This design was run with a modified .lib file in place of the original IHP SG13G2 PDK's. Gate delays, capacitances and power were changed (see the excerpt below), so these are not the results of the original IHP SG13G2. The PDK's .lef, .gds and wire RC files are unchanged.

### src/rtl/apb_regfile_slave.sv
// APB3 slave fronting NUM_REGS read/write registers with byte strobes,
// programmable wait states and PSLVERR on out-of-range or misaligned addresses.
module apb_regfile_slave #(
    parameter int                    ADDR_WIDTH  = 8,
    parameter int                    DATA_WIDTH  = 32,
    parameter int                    NUM_REGS    = 16,
    parameter int                    WAIT_STATES = 0,
    parameter logic [DATA_WIDTH-1:0] RESET_VALUE = '0
) (
    input  logic                           i_clk,
    input  logic                           i_reset,
    input  logic [ADDR_WIDTH-1:0]          i_paddr,
    input  logic                           i_psel,
    input  logic                           i_penable,
    input  logic                           i_pwrite,
    input  logic [DATA_WIDTH-1:0]          i_pwdata,
    input  logic [DATA_WIDTH/8-1:0]        i_pstrb,
    output logic                           o_pready,
    output logic                           o_pslverr,
    output logic [DATA_WIDTH-1:0]          o_prdata,
    output logic [NUM_REGS*DATA_WIDTH-1:0] o_regs,
    output logic [NUM_REGS-1:0]            o_wr_pulse
);
    localparam int                    NB         = DATA_WIDTH / 8;
    localparam int                    LSB        = $clog2(NB);
    localparam logic [ADDR_WIDTH-1:0] ALIGN_MASK = ADDR_WIDTH'((1 << LSB) - 1);
    localparam logic [ADDR_WIDTH:0]   NREGS      = (ADDR_WIDTH + 1)'(NUM_REGS);
    localparam logic [3:0]            WAIT_LOAD  = 4'(WAIT_STATES);

    typedef enum logic {IDLE, ACCESS} state_e;

    state_e                              state_q, state_d;
    logic [3:0]                          cnt_q, cnt_d;
    logic [NUM_REGS-1:0][DATA_WIDTH-1:0] regs_q, regs_d;
    logic [NUM_REGS-1:0]                 wr_pulse_q, wr_pulse_d;
    logic [ADDR_WIDTH-1:0]               idx;
    logic [NUM_REGS-1:0]                 sel;
    logic [DATA_WIDTH-1:0]               rd_mux;
    logic                                dec_err;
    logic                                done;

    assign idx     = i_paddr >> LSB;
    assign dec_err = ({1'b0, idx} >= NREGS) || ((i_paddr & ALIGN_MASK) != '0);

    // One-hot register select; all zero on a decode error so reads return 0.
    always_comb begin
        sel    = '0;
        rd_mux = '0;
        for (int k = 0; k < NUM_REGS; k++) begin
            sel[k] = !dec_err && (idx == ADDR_WIDTH'(k));
            if (sel[k]) rd_mux = regs_q[k];
        end
    end

    always_comb begin
        state_d    = state_q;
        cnt_d      = cnt_q;
        regs_d     = regs_q;
        wr_pulse_d = '0;
        done       = 1'b0;
        case (state_q)
            IDLE: begin
                if (i_psel && !i_penable) begin
                    state_d = ACCESS;
                    cnt_d   = WAIT_LOAD;
                end
            end
            ACCESS: begin
                if (!i_psel) begin
                    state_d = IDLE;
                end else if (!i_penable) begin
                    cnt_d = WAIT_LOAD;
                end else if (cnt_q != '0) begin
                    cnt_d = cnt_q - 4'd1;
                end else begin
                    done    = 1'b1;
                    state_d = IDLE;
                    if (i_pwrite) begin
                        for (int k = 0; k < NUM_REGS; k++) begin
                            if (sel[k]) begin
                                wr_pulse_d[k] = 1'b1;
                                for (int b = 0; b < NB; b++)
                                    if (i_pstrb[b]) regs_d[k][b*8 +: 8] = i_pwdata[b*8 +: 8];
                            end
                        end
                    end
                end
            end
            default: state_d = IDLE;
        endcase
    end

    always_ff @(posedge i_clk) begin
        if (i_reset) begin
            state_q    <= IDLE;
            cnt_q      <= '0;
            wr_pulse_q <= '0;
            for (int k = 0; k < NUM_REGS; k++) regs_q[k] <= RESET_VALUE;
        end else begin
            state_q    <= state_d;
            cnt_q      <= cnt_d;
            wr_pulse_q <= wr_pulse_d;
            regs_q     <= regs_d;
        end
    end

    // A reset landing on the completion cycle kills the handshake as well as the write.
    assign o_pready   = done && !i_reset;
    assign o_pslverr  = o_pready && dec_err;
    assign o_prdata   = (o_pready && !i_pwrite && !dec_err) ? rd_mux : '0;
    assign o_regs     = regs_q;
    assign o_wr_pulse = wr_pulse_q;
endmodule
### config.mk
export PLATFORM = ihp-sg13g2
export DESIGN_NAME = apb_regfile_slave
export DESIGN_NICKNAME = d
export VERILOG_FILES = /design/src/rtl/apb_regfile_slave.sv
export SDC_FILE = /design/constraint.sdc
export NUM_CORES = 1
export LEC_CHECK = 0
export ABC_AREA = 1
export BUFFER_PORTS_ARGS = -buffer_cell sg13g2_buf_4
export CAP_MARGIN = 20
export CORE_MARGIN = 30
export CORE_UTILIZATION = 40
export CTS_CLUSTER_DIAMETER = 200
export DETAILED_ROUTE_END_ITERATION = 10
export LIB_FILES = /design/modified/sg13g2_stdcell_typ_1p20V_25C.lib
export PLACE_DENSITY = 0.59
export SLEW_MARGIN = 5
export SYNTH_ARGS = -nofsm -noshare
export SYNTH_HDL_FRONTEND = slang
export SYNTH_SLANG_ARGS = --single-unit
### constraint.sdc
create_clock -name i_clk -period 2.9 [get_ports i_clk]
set_input_delay 0.29 -clock i_clk [delete_from_list [all_inputs] [get_ports i_clk]]
set_output_delay 0.29 -clock i_clk [all_outputs]
set_load 0.01 [all_outputs]
### ihp-sg13g2_excerpts/config.mk
# From ihp-sg13g2/config.mk (excerpt)
# A value set with ?= is a default, which the design's own settings replace.
export DONT_USE_CELLS += \
sg13g2_lgcp_1 \
sg13g2_sighold \
sg13g2_slgcp_1 \
sg13g2_dfrbp_2
export MIN_ROUTING_LAYER    ?= Metal2
export MAX_ROUTING_LAYER    ?= Metal5
### ihp-sg13g2_excerpts/tech.lef
# From ihp-sg13g2/lef/sg13g2_tech.lef (excerpt)
LAYER Metal1
  TYPE ROUTING ;
  DIRECTION HORIZONTAL ;
  PITCH 0.42 ;
  WIDTH 0.16 ;
END Metal1
LAYER Metal2
  TYPE ROUTING ;
  DIRECTION VERTICAL ;
  PITCH 0.48 ;
  WIDTH 0.20 ;
END Metal2
LAYER Metal3
  TYPE ROUTING ;
  DIRECTION HORIZONTAL ;
  PITCH 0.42 ;
  WIDTH 0.20 ;
END Metal3
LAYER Metal4
  TYPE ROUTING ;
  DIRECTION VERTICAL ;
  PITCH 0.48 ;
  WIDTH 0.20 ;
END Metal4
LAYER Metal5
  TYPE ROUTING ;
  DIRECTION HORIZONTAL ;
  PITCH 0.42 ;
  WIDTH 0.20 ;
END Metal5
# From ihp-sg13g2/lef/sg13g2_stdcell.lef (excerpt)
SITE CoreSite
  CLASS CORE ;
  SIZE 0.48 BY 3.78 ;
END CoreSite
### ihp-sg13g2_excerpts/setRC.tcl
# From ihp-sg13g2/setRC.tcl (excerpt)
# kohm/um and pF/um, for estimates until the routed wires are extracted.
set_layer_rc -layer Metal2 -resistance 2.53519E-03 -capacitance 1.69121E-04
set_layer_rc -layer Metal3 -resistance 1.54329E-03 -capacitance 1.82832E-04
set_layer_rc -layer Metal4 -resistance 6.31424E-04 -capacitance 1.66454E-04
set_layer_rc -layer Metal5 -resistance 6.84051E-04 -capacitance 8.57431E-05
set_wire_rc -signal -resistance 2.07259E-03 -capacitance 1.73072E-04
set_wire_rc -clock -resistance 2.48603E-03 -capacitance 1.44812E-04
### ihp-sg13g2_excerpts/modified/cells.lib
/* modified .lib: these are not the original PDK's values */
/* An excerpt, not the whole library; the values are the modified ones that the flow read. Cells:
   for some kinds of gate, the type with the most total area after synthesis (run 1). It also covers
   part of the worst setup path after layout (run 1). Delay tables are given for some arcs of that
   path, cut to the rows and columns near its slews and loads. The other tables are samples, cut to
   their first index points. Everything else is left out. */
/* /design/modified/sg13g2_stdcell_typ_1p20V_25C.lib (modified) */
library (sg13g2_stdcell_typ_1p20V_25C) {
  delay_model : table_lookup;
  capacitive_load_unit (1,pf);
  leakage_power_unit : "1pW";
  time_unit : "1ns";
  voltage_unit : "1V";
  input_threshold_pct_fall : 50;
  input_threshold_pct_rise : 50;
  nom_voltage : 1.2;
  output_threshold_pct_fall : 50;
  output_threshold_pct_rise : 50;
  slew_lower_threshold_pct_fall : 20;
  slew_lower_threshold_pct_rise : 20;
  slew_upper_threshold_pct_fall : 80;
  slew_upper_threshold_pct_rise : 80;
  power_lut_template (POWER_7x7ds1) {
    variable_1 : input_transition_time;
    variable_2 : total_output_net_capacitance;
  }
  lu_table_template (TIMING_DELAY_7x7ds1) {
    variable_1 : input_net_transition;
    variable_2 : total_output_net_capacitance;
  }
  power_lut_template (passive_POWER_7x1ds1) {
    variable_1 : input_transition_time;
  }
  cell (sg13g2_a21oi_1) {
    area : 9.072;
    cell_leakage_power : 43.5013;
    pin (Y) {
      direction : "output";
      function : "!((A1*A2)+B1)";
      timing () {
        related_pin : "A1";
        timing_sense : negative_unate;
        timing_type : combinational;
        cell_rise (TIMING_DELAY_7x7ds1) {
          index_1 ("0.0186, 0.0966");
          index_2 ("0.001, 0.0234");
          values ( \
            "0.0333062, 0.126879", \
            "0.0515799, 0.149925" \
          );
        }
      }
      internal_power () {
        related_pin : "B1";
        rise_power (POWER_7x7ds1) {
          index_1 ("0.0186, 0.0966, 0.174");
          index_2 ("0.001, 0.0234");
          values ( \
            "0.00134492, 0.00161325", \
            "0.00130927, 0.00146401", \
            "0.00140162, 0.0014181" \
          );
        }
      }
    }
    pin (A1) {
      direction : "input";
      capacitance : 0.00434004;
    }
    pin (A2) {
      direction : "input";
      capacitance : 0.00439127;
    }
    pin (B1) {
      direction : "input";
      capacitance : 0.00414474;
    }
  }
  cell (sg13g2_and2_1) {
    area : 9.072;
    cell_leakage_power : 77.0616;
    pin (X) {
      direction : "output";
      function : "(A*B)";
      timing () {
        related_pin : "A";
        timing_sense : positive_unate;
        timing_type : combinational;
        cell_rise (TIMING_DELAY_7x7ds1) {
          index_1 ("0.0186, 0.0966");
          index_2 ("0.001, 0.0234");
          values ( \
            "0.0464082, 0.0945574", \
            "0.068941, 0.117772" \
          );
        }
      }
    }
    pin (A) {
      direction : "input";
      capacitance : 0.00287309;
    }
    pin (B) {
      direction : "input";
      capacitance : 0.00286582;
    }
  }
  cell (sg13g2_buf_4) {
    area : 14.5152;
    pin (X) {
      direction : "output";
      function : "A";
      timing () {
        related_pin : "A";
        timing_sense : positive_unate;
        timing_type : combinational;
        cell_rise (TIMING_DELAY_7x7ds1) {
          index_1 ("0.0966, 0.174");
          index_2 ("0.001, 0.0936, 0.156");
          values ( \
            "0.0945521, 0.159057, 0.195843", \
            "0.119338, 0.185921, 0.222565" \
          );
        }
        cell_fall (TIMING_DELAY_7x7ds1) {
          index_1 ("0.0186, 0.0966");
          index_2 ("0.001, 0.0936, 0.156");
          values ( \
            "0.0524535, 0.106383, 0.13613", \
            "0.0838699, 0.138646, 0.168525" \
          );
        }
      }
    }
    pin (A) {
      direction : "input";
      capacitance : 0.00484982;
    }
  }
  cell (sg13g2_buf_8) {
    area : 23.5872;
    cell_leakage_power : 471.029;
    pin (X) {
      direction : "output";
      function : "A";
    }
    pin (A) {
      direction : "input";
      capacitance : 0.0112212;
    }
  }
  cell (sg13g2_dfrbpq_1) {
    area : 48.9888;
    cell_leakage_power : 285.889;
    pin (Q) {
      direction : "output";
      function : "IQ";
      timing () {
        related_pin : "CLK";
        timing_sense : non_unate;
        timing_type : rising_edge;
        cell_rise (TIMING_DELAY_7x7ds1) {
          index_1 ("0.0186, 0.0966, 0.174");
          index_2 ("0.001, 0.0234, 0.039");
          values ( \
            "0.15006, 0.212694, 0.254277", \
            "0.186128, 0.249314, 0.291009", \
            "0.21077, 0.27384, 0.315524" \
          );
        }
      }
    }
    pin (CLK) {
      direction : "input";
      capacitance : 0.00268659;
      internal_power () {
        rise_power (passive_POWER_7x1ds1) {
          index_1 ("0.0186, 0.0966");
          values ( \
            "0.00972118, 0.00938124" \
          );
        }
      }
    }
    pin (D) {
      direction : "input";
      capacitance : 0.00137703;
    }
    pin (RESET_B) {
      direction : "input";
      capacitance : 0.00493406;
    }
    ff (IQ,IQN) {
      clear : "RESET_B'";
      clocked_on : "CLK";
      next_state : "D";
    }
  }
  cell (sg13g2_inv_1) {
    area : 5.4432;
    cell_leakage_power : 33.3917;
    pin (Y) {
      direction : "output";
      function : "!(A)";
      timing () {
        related_pin : "A";
        timing_sense : negative_unate;
        timing_type : combinational;
        cell_rise (TIMING_DELAY_7x7ds1) {
          index_1 ("0.0186, 0.0966");
          index_2 ("0.001, 0.0234");
          values ( \
            "0.01748, 0.0721624", \
            "0.0338584, 0.108272" \
          );
        }
      }
    }
    pin (A) {
      direction : "input";
      capacitance : 0.00338359;
    }
  }
  cell (sg13g2_nand2_1) {
    area : 7.2576;
    cell_leakage_power : 36.5605;
    pin (Y) {
      direction : "output";
      function : "!(A*B)";
      timing () {
        related_pin : "B";
        timing_sense : negative_unate;
        timing_type : combinational;
        cell_rise (TIMING_DELAY_7x7ds1) {
          index_1 ("0.0186, 0.0966");
          index_2 ("0.001, 0.0234, 0.039");
          values ( \
            "0.019065, 0.0649706, 0.0961459", \
            "0.0376104, 0.0961006, 0.128169" \
          );
        }
      }
      internal_power () {
        related_pin : "B";
        rise_power (POWER_7x7ds1) {
          index_1 ("0.0186, 0.0966");
          index_2 ("0.001, 0.0234, 0.039");
          values ( \
            "0.000959075, 0.00103162, 0.00101948", \
            "0.00088407, 0.000964685, 0.00096724" \
          );
        }
      }
    }
    pin (A) {
      direction : "input";
      capacitance : 0.00314566;
    }
    pin (B) {
      direction : "input";
      capacitance : 0.00324615;
    }
  }
  cell (sg13g2_nand3_1) {
    area : 9.072;
    pin (Y) {
      direction : "output";
      function : "!(A*B*C)";
      timing () {
        related_pin : "B";
        timing_sense : negative_unate;
        timing_type : combinational;
        cell_fall (TIMING_DELAY_7x7ds1) {
          index_1 ("0.0186, 0.0966");
          index_2 ("0.0234, 0.039, 0.0648");
          values ( \
            "0.135823, 0.202784, 0.313494", \
            "0.160607, 0.227905, 0.338746" \
          );
        }
      }
    }
    pin (A) {
      direction : "input";
      capacitance : 0.00313895;
    }
    pin (B) {
      direction : "input";
      capacitance : 0.00328034;
    }
    pin (C) {
      direction : "input";
      capacitance : 0.0032473;
    }
  }
  cell (sg13g2_nor2_1) {
    area : 7.2576;
    cell_leakage_power : 43.9495;
    pin (Y) {
      direction : "output";
      function : "!(A+B)";
      timing () {
        related_pin : "B";
        timing_sense : negative_unate;
        timing_type : combinational;
        cell_fall (TIMING_DELAY_7x7ds1) {
          index_1 ("0.0186, 0.0966");
          index_2 ("0.001, 0.0234, 0.039");
          values ( \
            "0.0210612, 0.070791, 0.103883", \
            "0.0414686, 0.11499, 0.150903" \
          );
        }
      }
    }
    pin (A) {
      direction : "input";
      capacitance : 0.00291905;
    }
    pin (B) {
      direction : "input";
      capacitance : 0.0028023;
    }
  }
  cell (sg13g2_nor2b_2) {
    area : 12.7008;
    pin (Y) {
      direction : "output";
      function : "!(A+!B_N)";
      timing () {
        related_pin : "A";
        timing_sense : negative_unate;
        timing_type : combinational;
        cell_rise (TIMING_DELAY_7x7ds1) {
          index_1 ("0.0966, 0.174");
          index_2 ("0.078, 0.1296");
          values ( \
            "0.280855, 0.423742", \
            "0.314327, 0.457175" \
          );
        }
      }
    }
    pin (A) {
      direction : "input";
      capacitance : 0.00544478;
    }
    pin (B_N) {
      direction : "input";
      capacitance : 0.00257325;
    }
  }
  cell (sg13g2_o21ai_1) {
    area : 9.072;
    cell_leakage_power : 65.8528;
    pin (Y) {
      direction : "output";
      function : "!((A1+A2)*B1)";
      timing () {
        related_pin : "A1";
        timing_sense : negative_unate;
        timing_type : combinational;
        cell_rise (TIMING_DELAY_7x7ds1) {
          index_1 ("0.0186, 0.0966, 0.174");
          index_2 ("0.001, 0.0234");
          values ( \
            "0.0721888, 0.241517", \
            "0.102976, 0.276515", \
            "0.122995, 0.306466" \
          );
        }
      }
    }
    pin (A1) {
      direction : "input";
      capacitance : 0.003911;
    }
    pin (A2) {
      direction : "input";
      capacitance : 0.0038751;
    }
    pin (B1) {
      direction : "input";
      capacitance : 0.00372317;
    }
  }
  cell (sg13g2_tiehi) {
    area : 7.2576;
    cell_leakage_power : 23.8071;
    pin (L_HI) {
      direction : "output";
      function : "1";
    }
  }
  cell (sg13g2_xnor2_1) {
    area : 14.5152;
    cell_leakage_power : 81.8021;
    pin (Y) {
      direction : "output";
      function : "!(A^B)";
      timing () {
        related_pin : "A";
        timing_sense : non_unate;
        timing_type : combinational;
        cell_rise (TIMING_DELAY_7x7ds1) {
          index_1 ("0.0186, 0.0966");
          index_2 ("0.001, 0.0234");
          values ( \
            "0.0326377, 0.111849", \
            "0.0491627, 0.13115" \
          );
        }
      }
    }
    pin (A) {
      direction : "input";
      capacitance : 0.00640884;
    }
    pin (B) {
      direction : "input";
      capacitance : 0.00580067;
    }
  }
}
The following results are with the modified .lib, not the original.
**The excerpt's cells in the synthesized netlist (run 1)**

Instances and area:

| cell | count | total area (um2) |
|---|---|---|
| dfrbpq_1 | 533 | 26111.0 |
| nand2_1 | 915 | 6640.7 |
| a21oi_1 | 515 | 4672.1 |
| nand3_1 | 514 | 4663.0 |
| buf_8 | 86 | 2028.5 |
| buf_4 | 106 | 1538.6 |
| nor2_1 | 167 | 1212.0 |
| and2_1 | 13 | 117.9 |
| inv_1 | 14 | 76.2 |
| nor2b_2 | 4 | 50.8 |
| o21ai_1 | 2 | 18.1 |
| xnor2_1 | 1 | 14.5 |
| tiehi | 1 | 7.3 |
| other types (11) | 780 | 6825.8 |
| total | 3651 | 53976.6 |

**Slew, load and delay along the final worst setup path (run 1)**

Extracted parasitics: loads include the wires, and delays are computed at the effective capacitance, not at the whole load.

- Path type: input -> output
- Input arrival: 0.2900 ns

Arc by arc:

| cell | arc | edges | wire delay to the input (ns) | input slew (ns) | output load (pF) | cell delay (ns) | output arrival (ns) |
|---|---|---|---|---|---|---|---|
| buf_4 | A -> X | fall -> fall | 0.0001 | 0.0001 | 0.0076 | 0.0488 | 0.3389 |
| nor2_2 | A -> Y | fall -> rise | 0.0001 | 0.0171 | 0.0125 | 0.0703 | 0.4093 |
| nand3_1 | B -> Y | rise -> fall | 0.0000 | 0.0637 | 0.0266 | 0.1636 | 0.5730 |
| nor2b_2 | A -> Y | fall -> rise | 0.0006 | 0.1692 | 0.0825 | 0.3219 | 0.8955 |
| buf_1 | A -> X | rise -> rise | 0.0058 | 0.3382 | 0.0389 | 0.2069 | 1.1082 |
| buf_2 | A -> X | rise -> rise | 0.0015 | 0.1386 | 0.0381 | 0.1382 | 1.2480 |
| buf_1 | A -> X | rise -> rise | 0.0008 | 0.0742 | 0.0405 | 0.1567 | 1.4055 |
| buf_1 | A -> X | rise -> rise | 0.0010 | 0.1428 | 0.0365 | 0.1666 | 1.5731 |
| nand3_1 | A -> Y | rise -> fall | 0.0006 | 0.1298 | 0.0034 | 0.0672 | 1.6409 |
| nand2_1 | B -> Y | fall -> rise | 0.0000 | 0.0509 | 0.0034 | 0.0322 | 1.6732 |
| nor2_1 | B -> Y | rise -> fall | 0.0000 | 0.0239 | 0.0038 | 0.0289 | 1.7022 |
| nand2_1 | B -> Y | fall -> rise | 0.0000 | 0.0232 | 0.0035 | 0.0254 | 1.7275 |
| nor2_1 | B -> Y | rise -> fall | 0.0000 | 0.0201 | 0.0056 | 0.0318 | 1.7593 |
| nor2b_1 | A -> Y | fall -> rise | 0.0001 | 0.0291 | 0.0119 | 0.0995 | 1.8589 |
| buf_4 | A -> X | rise -> rise | 0.0002 | 0.1090 | 0.0152 | 0.1084 | 1.9674 |

- Arrival: 1.9677 ns
- Data required time: 2.6100 ns
- Setup slack: 0.6423 ns

The following results are with the modified .lib, not the original.
==> results.cfg, run 1 <==
[outcome]
status = complete, but fails checks
violations = max-fanout violations

[finish]
syn_to_final_growth_pct = 28.7
final_cell_mix = nand2_1, buf_4, dfrbpq_1, tiehi, a21oi_1
instances_no_fill = 4973
final_common_cell = nand2_1
nFillCells = 7933
drive_above_1_share = 0.148
stdcell_area_mm2 = 0.0695
finalNetCount = 5010
n_antenna_cell = 0

[setup_path]
cp-end-kind = output port
max_stage_delay_ps = 320
worstPathCellList = buf_4, nor2_2, nand3_1, nor2b_2, buf_1, buf_2, buf_1, buf_1, nand3_1, nand2_1, nor2_1, nand2_1, nor2_1, nor2b_1, buf_4
crit_required_ps = 2610
r2r_start = state_q$_SDFF_PP0_
cp-startpoint = i_paddr[0]
cp_common_cell = buf_1
cp_slowest_cell = nor2b_2
path_class = input port to output port
reg2reg_slack_ps = 1050
crit_fanout = 8
reg2regPathDepth = 10
crit_buf_inv = 6
startpoint_type = input port
crit_family = simple AND/OR/NAND/NOR gates
cp.depth = 15
worst-endpoint-arrival_ps = 1970

[min_path]
holdPathStages = 3
holdCritStartpoint = i_pwdata[0]
min_path_type = input port to register

[route]
drc = 0
postRouteWirelength_mm = 186
drt-pass1-iter-count = 5
drtAntennaViolNets = 0
post_drt_via_cell_ratio = 5.81
drtIter0Drc = 1879
vias = 28900
wire_per_inst_um = 37.4

[global_routing]
grt_pass1_vias = 28100
grtUsageTotal = 0.128
grt_pass1_wl_mm = 255
antenna_found_initial = 0
grt_overflow = 0
grt_max_degree = 17

[floorplanning]
io_pins = 611
start_util = 0.401
core_area_mm2 = 0.134
fp.dieW_um = 427
well_tap_count = 0
fp.dieH_um = 427
fp.dieArea_mm2 = 0.183
rows = 97

[placed_design]
dpl.hpwl_mm = 154
port_buffers = 610
placed_area_mm2 = 0.0651
gp_congestion = 0.607
dp_cells = 4875

[clock_tree]
cts.clk_slew.worst_paths_ps = 20
post-cts-setup-buffers = 0
clock_latency_ps = 310
clk_path_buf_depth = 3
cts_tree = built
cts_buffers = 84
hold_buffers = 0
cts_sinks = 533
root_buffer = buf_16
postCtsResizedCells = 0
cts_max_level = 4

[sta]
fmax_mhz = 443
grt_setup_unrepaired = false
fin_crit_ps = 2260
slew_violations = 0
fin_skew_ps = 7.94
worst_pin_slew_ps = 556
finalSetupViolCount = 0
tns_ps = 0
post-route-period-util = 0.779
relSlewSlack = 0.778
hold_viol_final = 0
drv_fanout = 1

[power]
vdd_ir_drop_max_mv = 13.8
power.density_mw_per_mm2 = 234
leakagePower_nw = 1980

[yosys]
yosysUniqueCellTypes = 24
synth_area_per_cell_um2 = 14.8
synth-seq-cells = 533
synth_cells = 3651
synth.yosys.seq_area_share = 0.484
yosysWarnings = 1
syn-cell-area_mm2 = 0.0540

[flow_run]
cap_violations = 0
## where the power goes
| group | internal (mW) | switching, mW | total [mW] |
|---|---|---|---|
| registers | 8.78 | 0.00163 | 8.78 |
| logic | 0.0796 | 0.421 | 0.501 |
| clock network | 4.28 | 2.68 | 6.95 |
| total | 13.1 | 3.10 | 16.2 |
## cell usage after synthesis
library cell	instances	share of area
a21oi_1	515	0.087
and2_1	13	0.0022
buf_1	158	0.021
buf_2	45	0.0076
buf_4	106	0.029
buf_8	86	0.038
dfrbpq_1	533	0.48
inv_1	14	0.0014
inv_2	2	0.00027
nand2_1	915	0.12
nand2_2	3	0.00061
nand2b_1	512	0.086
nand3_1	514	0.086
nand4_1	1	0.00020
nor2_1	167	0.022
nor2_2	3	0.00061
nor2b_1	49	0.0082
nor2b_2	4	0.00094
nor3_1	3	0.00050
nor3_2	3	0.00091
o21ai_1	2	0.00034
tiehi	1	0.00013
xnor2_1	1	0.00027
xor2_1	1	0.00027
## routing by layer
| layer | part of all wire | wire length (um) | GRT usage | vias up |
|---|---|---|---|---|
| Metal1 | - | - | - | 14300 |
| Metal2 | 0.48 | 89200 | 0.293 | 13600 |
| Metal3 | 0.48 | 89900 | 0.224 | 893 |
| Metal4 | 0.036 | 6790 | 0.00221 | 22 |
| Metal5 | 0.0016 | 302 | 0.000388 | - |
## cell type report
cell class,count,area [um2],share of cell area
clock inverter,1,7.26,0.000104
multi-input combinational,2706,22600,0.326
tie,533,3870,0.0557
clock buffer,97,4400,0.0633
timing repair buffer,1087,12300,0.178
sequential,533,26100,0.376
inverter,16,90.7,0.00131
## worst paths after layout
path | to
max reg2reg | o_regs[204]$_SDFFE_PP0P_
min reg2reg | o_regs[491]$_SDFFE_PP0P_
max | o_prdata[13]
min | o_regs[96]$_SDFFE_PP0P_
## state kept, by name (all words and copies together) (netlist names)
name and count:
o_regs 512, state_q 1, o_wr_pulse 16, cnt_q 4
## worst reg2reg max path: cells and delay by family (launching register included)
family,cells,stage delay [ps]
DFF,1,180
and+or+nand+nor,3,350
AOI/OAI and AO/OA,1,50
buffers and inverters,6,1150
## stage by stage
stage / power (mW) / setup WS [ps] / utilization / hold slack, ps
final: 16.2 / 642 / 0.517 / 126
after global routing: 16.6 / 484 / 0.517 / 21.8
after CTS: 16.2 / 659 / 0.517 / 35.7
after detailed placement: 9.32 / 663 / 0.484 / 281
after global placement: 9.32 / 699 / 0.484 / 278
after floorplan: 9.14 / 1570 / - / 278
## cell families (layout without fill, tap and decap cells)
kind of cell | Yosys count | in the layout | synth area share
DFF | 533 | 533 | 0.484
AOI/OAI and AO/OA | 517 | 517 | 0.0869
xor gates and xnor gates | 2 | 2 | 0.000538
other | 1 | 533 | 0.000134
buffers and inverters | 411 | 1201 | 0.0966
and+or+nand+nor | 2187 | 2187 | 0.332
No activity file was read; power rests on OpenSTA's default activity.
==> inputs of run 2 (changes only) <==
ABC_AREA = 0   (was 1)
clock period = 2.3 ns   (was 2.9 ns; I/O delays follow)
The following results are with the modified .lib, not the original.
==> results.cfg, run 2 <==
[global_routing]
grtUsageTotal = 0.143
grt_pass1_wl_mm = 272
metal4_usage = 0.00721
metal3_usage = 0.239
grt_pass1_vias = 27700
busiest_layer = Metal2
grt_overflow = 0
antenna_found_initial = 0
grt_use_metal2 = 0.334
grt_max_degree = 17

[sta]
fin_crit_ps = 2180
slew_violations = 0
finalSetupViolCount = 0
relSlewSlack = 0.784
drv_fanout = 1
post-route-period-util = 0.946
hold_viol_final = 0
fin_skew_ps = 11.6
fmax_mhz = 459
grt_setup_unrepaired = false
holdWs_ps = 73.7
tns_ps = 0
worst_pin_slew_ps = 543
layout_setup_ws_ps = 124

[finish]
drive_above_1_share = 0.228
syn_to_final_growth_pct = 28.4
final_common_cell = nand2_1
finalNetCount = 4528
utilization = 0.516
final_cell_mix = nand2_1, buf_4, dfrbpq_1, tiehi, a21oi_1
n_antenna_cell = 0
largest_reg_flops = 512

[setup_path]
crit_buf_inv = 5
reg2regPathDepth = 7
cp_slowest_cell = nor4_1
reg2reg_slack_ps = 580
worst-endpoint-arrival_ps = 1950
crit_required_ps = 2070
worstPathCellList = buf_4, nor4_1, buf_2, buf_1, buf_1, nand2_1, or2_1, nand4_1, nor2b_1, buf_4
worstSetupEndpoint = o_prdata[15]
crit_family = simple AND/OR/NAND/NOR gates
cp-end-kind = output port
max_stage_delay_ps = 310
startpoint_type = input port
cp.depth = 10
crit_fanout = 8
cp-startpoint = i_paddr[6]
path_class = input port to output port
r2r_start = cnt_q[0]$_SDFFE_PP0P_
r2r-end = o_regs[13]$_SDFFE_PP0P_

[placed_design]
pre_cts_slack_ps = 72.8
port_buffers = 610
dpl.hpwl_mm = 166
gp_congestion = 0.602

[power]
leakagePower_nw = 1950
power_mw = 20.6
vdd_ir_drop_max_mv = 34.2
power.density_mw_per_mm2 = 303

[yosys]
synth_area_per_cell_um2 = 16.3
synth.yosys.seq_area_share = 0.492
synth_comb_area_leader = simple AND/OR/NAND/NOR gates
yosysWarnings = 1
syn-cell-area_mm2 = 0.0531
synth_cells = 3260
ys_top_cells_by_area = dfrbpq_1, nand2_1, a21oi_1
yosysTopAreaCell = dfrbpq_1
yosysUniqueCellTypes = 38
synth.top_cell.area_share = 0.492
synth_xor_area_frac = 0.000547
dominantRegCellSynth = dfrbpq_1
synth_simple_gate_area_share = 0.219
synth-seq-cells = 533
ys_top_cells_by_count = nand2_1, dfrbpq_1, a21oi_1
synthMuxAreaShare = 0.0436
yosysMostFrequentCell = nand2_1
synth_compound_area_frac = 0.148

[route]
drtAntennaViolNets = 0
drt-pass1-iter-count = 5
dr_wl_metal4_mm = 11.6
wire_per_inst_um = 45.3
drtIter0Drc = 2382
postRouteWirelength_mm = 203
post_drt_via_cell_ratio = 6.24
metal2_length_mm = 97.1
wl_metal3_mm = 94.4
drc = 0
vias = 28000

[flow_run]
cap_violations = 0

[clock_tree]
cts_sinks = 533
cts_max_level = 4
cts.clk_slew.worst_paths_ps = 20
root_buffer = buf_16
cts_buffers = 84
clk_path_buf_depth = 3
postCtsResizedCells = 0
post-cts-setup-buffers = 0
clock_latency_ps = 310
cts_tree = built

[floorplanning]
start_util = 0.402
io_pins = 611
rows = 96
well_tap_count = 0
fp.dieH_um = 424
core_area_mm2 = 0.132
fp.dieArea_mm2 = 0.180
fp.dieW_um = 424

[min_path]
min_path_type = input port to register

[outcome]
violations = max-fanout violations
status = complete, but fails checks
-- run 2: cell families after synthesis --
kind of cell,count (synthesis)
buf+inv,398
flops,533
xor+xnor,2
other cells,1
mux,101
compound gates,785
simple gates,1440
-- run 2: layout make-up --
cell class                      instances  area (um2)
Timing Repair Buffer                  983       11800
Tie cell                              533        3870
Multi-Input combinational cell       2328       21800
Sequential cell                       533       26100
Fill cell                            7724       63900
Inverter                               16        88.9
Clock inverter                          1        7.26
Clock buffer                           97        4400
-- run 2: what timing repair did --
action	CTS	global route
hold buffers	17	1
endpoints found under the setup margin	0	0
hold endpoints to repair	28	1
-- run 2: report_power, final --
part           switching, mW  internal [mW]
clock                   3.38           5.39
combinational          0.607          0.163
sequential           0.00280           11.1
-- run 2: how the worst min path moves through the flow --
stage,slack (ps),start,depth (start not counted),endpoint
after floorplan,250,cnt_q[3]$_SDFFE_PP0P_,2,cnt_q[3]$_SDFFE_PP0P_
after global placement,260,cnt_q[3]$_SDFFE_PP0P_,2,cnt_q[3]$_SDFFE_PP0P_
after detailed placement,270,cnt_q[3]$_SDFFE_PP0P_,2,cnt_q[3]$_SDFFE_PP0P_
after CTS,2,i_pwdata[25],3,o_regs[313]$_SDFFE_PP0P_
after global routing,5,i_pwdata[17],3,o_regs[337]$_SDFFE_PP0P_
final,70,i_pwdata[26],3,o_regs[314]$_SDFFE_PP0P_
-- run 2: routing by layer --
layer | vias up | part of all wire
Metal5 | - | 0.0017
Metal4 | 25 | 0.057
Metal3 | 1188 | 0.46
Metal2 | 13600 | 0.48
Metal1 | 13200 | -
-- run 2: metrics by stage --
stage / std cells / area (um2)
final: 4491 / 68100
after global routing: 4491 / 68100
after CTS: 4490 / 68100
after detailed placement: 4375 / 63400
after global placement: 4375 / 63400
after floorplan: 3792 / 56900
-- run 2: tightest hold or removal path: cells and delay by family --
kind | cells | cell delay (ps)
buffers and inverters | 1 | 50
and+or+nand+nor | 1 | 30
AOI/OAI and AO/OA | 1 | 40
==> inputs of run 3 (changes only) <==
RECOVER_POWER = 100   (was unset)
The following results are with the modified .lib, not the original.
==> results.cfg, run 3 (synthesis results as in run 2) <==
[setup_path]
max_stage_delay_ps = 290
crit_fanout = 7
worst-endpoint-arrival_ps = 1980
worstPathCellList = buf_1, buf_1, buf_1, buf_1, buf_1, mux4_1, nand2_1, o21ai_1, a221oi_1, nor2_1, dlygate4sd1_1
path_class = input port to output port
crit_required_ps = 2070
cp_slowest_cell = mux4_1
startpoint_type = input port
cp-end-kind = output port
cp_common_cell = buf_1

[sta]
fin_crit_ps = 2210
fin_skew_ps = 10.3
finalSetupViolCount = 0
drv_fanout = 1
grt_setup_unrepaired = false
relSlewSlack = 0.705
tns_ps = 0
worst_pin_slew_ps = 740
slew_violations = 0
fmax_mhz = 453
hold_viol_final = 0
post-route-period-util = 0.959

[clock_tree]
cts_max_level = 4
clock_latency_ps = 310
cts_tree = built
cts_buffers = 84
cts_sinks = 533
cts.clk_slew.worst_paths_ps = 20
clk_path_buf_depth = 3
post-cts-setup-buffers = 0
root_buffer = buf_16

[outcome]
status = complete, but fails checks
violations = max-fanout violations

[global_routing]
busiest_layer = Metal2
antenna_found_initial = 1
grt_max_degree = 17
metal4_usage = 0.00721
grt_use_metal2 = 0.334
grtUsageTotal = 0.143
grt_pass1_wl_mm = 272
grt_overflow = 0
grt_pass1_vias = 27700
metal3_usage = 0.239

[finish]
final-seq-area_mm2 = 0.0261
syn_to_final_growth_pct = 23.0
n_antenna_cell = 0
drive_above_1_share = 0.0873
multi_input_area_mm2 = 0.0215
final_cell_mix = nand2_1, buf_1, dfrbpq_1, tiehi, a21oi_1
largest_reg_flops = 512
finalNetCount = 4528
final_common_cell = nand2_1
nFillCells = 8013

[power]
vdd_ir_drop_max_mv = 34.2
power_mw = 20.6
power.density_mw_per_mm2 = 316
leakagePower_nw = 1930

[floorplanning]
fp.dieW_um = 424
rows = 96
io_pins = 611
start_util = 0.402
well_tap_count = 0
fp.dieH_um = 424
fp.dieArea_mm2 = 0.180
core_area_mm2 = 0.132

[route]
post_drt_via_cell_ratio = 6.32
postRouteWirelength_mm = 204
drtIter0Drc = 2311
drtAntennaViolNets = 0
vias = 28400
drc = 0
wire_per_inst_um = 45.4
drt-pass1-iter-count = 5

[placed_design]
dpl.hpwl_mm = 166
port_buffers = 610
gp_congestion = 0.602

[min_path]
min_path_type = input port to register

[flow_run]
cap_violations = 0
## run 3: cell types whose count changed in the layout (fill, tap and decap cells not counted), moves of 12 or more
cell / change
buf_1: +352
dlygate4sd2_1: +192
nor2_1: +40
a21oi_1: +26
a21oi_2: -26
dlygate4sd1_1: +12
buf_4: -550
nor2_2: -40
## run 3: area by class of cell
type / count / area share
clock buffer: 97 / 0.0674
clock inverter: 1 / 0.000111
inverter: 16 / 0.00136
multi-input combinational: 2328 / 0.330
sequential: 533 / 0.400
tie: 533 / 0.0592
timing repair buffer: 983 / 0.142
## run 3: what timing repair did
item / 4_1_cts / 5_1_grt
hold buffers: 17 / 1
resized for setup: 0 / 0
endpoints found under the hold margin: 28 / 1
## run 3: worst paths after layout
path / startpoint / endpoint / slack, ps / cells after the start
setup / recovery: i_paddr[2] / o_prdata[0] / 90 / 11
hold / removal: i_pwdata[26] / o_regs[314]$_SDFFE_PP0P_ / 70 / 3
setup reg to reg: cnt_q[0]$_SDFFE_PP0P_ / o_regs[13]$_SDFFE_PP0P_ / 310 / 7
hold reg to reg: o_regs[375]$_SDFFE_PP0P_ / o_regs[375]$_SDFFE_PP0P_ / 270 / 2
## run 3: worst max-delay path, delay by kind of cell
| family | cells | cell delay (ps) |
|---|---|---|
| multiplexers | 1 | 290 |
| buffers and inverters | 6 | 1070 |
| AO/OA/AOI/OAI | 2 | 230 |
| AND/OR/NAND/NOR | 2 | 140 |
## run 3: power breakdown
part / switching (mW) / total [mW] / internal [mW]
Combinational: 0.602 / 0.764 / 0.161
Clock: 3.38 / 8.78 / 5.39
Sequential: 0.00277 / 11.1 / 11.1
Total: 3.99 / 20.6 / 16.6
## run 3: routing by layer
metal   routed length [um]  vias to the layer above
Metal2               96500                    13900
Metal1                   -                    13200
Metal5                 423                        -
Metal3               94900                     1240
Metal4               12200                       36
## run 3: per-stage QoR
stage / util / worst slack, ps / cell area (um2) / hold slack (ps) / instances
6_report: 0.495 / 93.9 / 65300 / 72.6 / 4491
4_1_cts: 0.516 / 143 / 68100 / 2.24 / 4490
3_3_place_gp: 0.480 / 102 / 63400 / 260 / 4375
3_5_place_dp: 0.480 / 72.8 / 63400 / 266 / 4375
2_1_floorplan: - / 1010 / 56900 / 248 / 3792
5_1_grt: 0.495 / 23.7 / 65300 / 5.03 / 4491
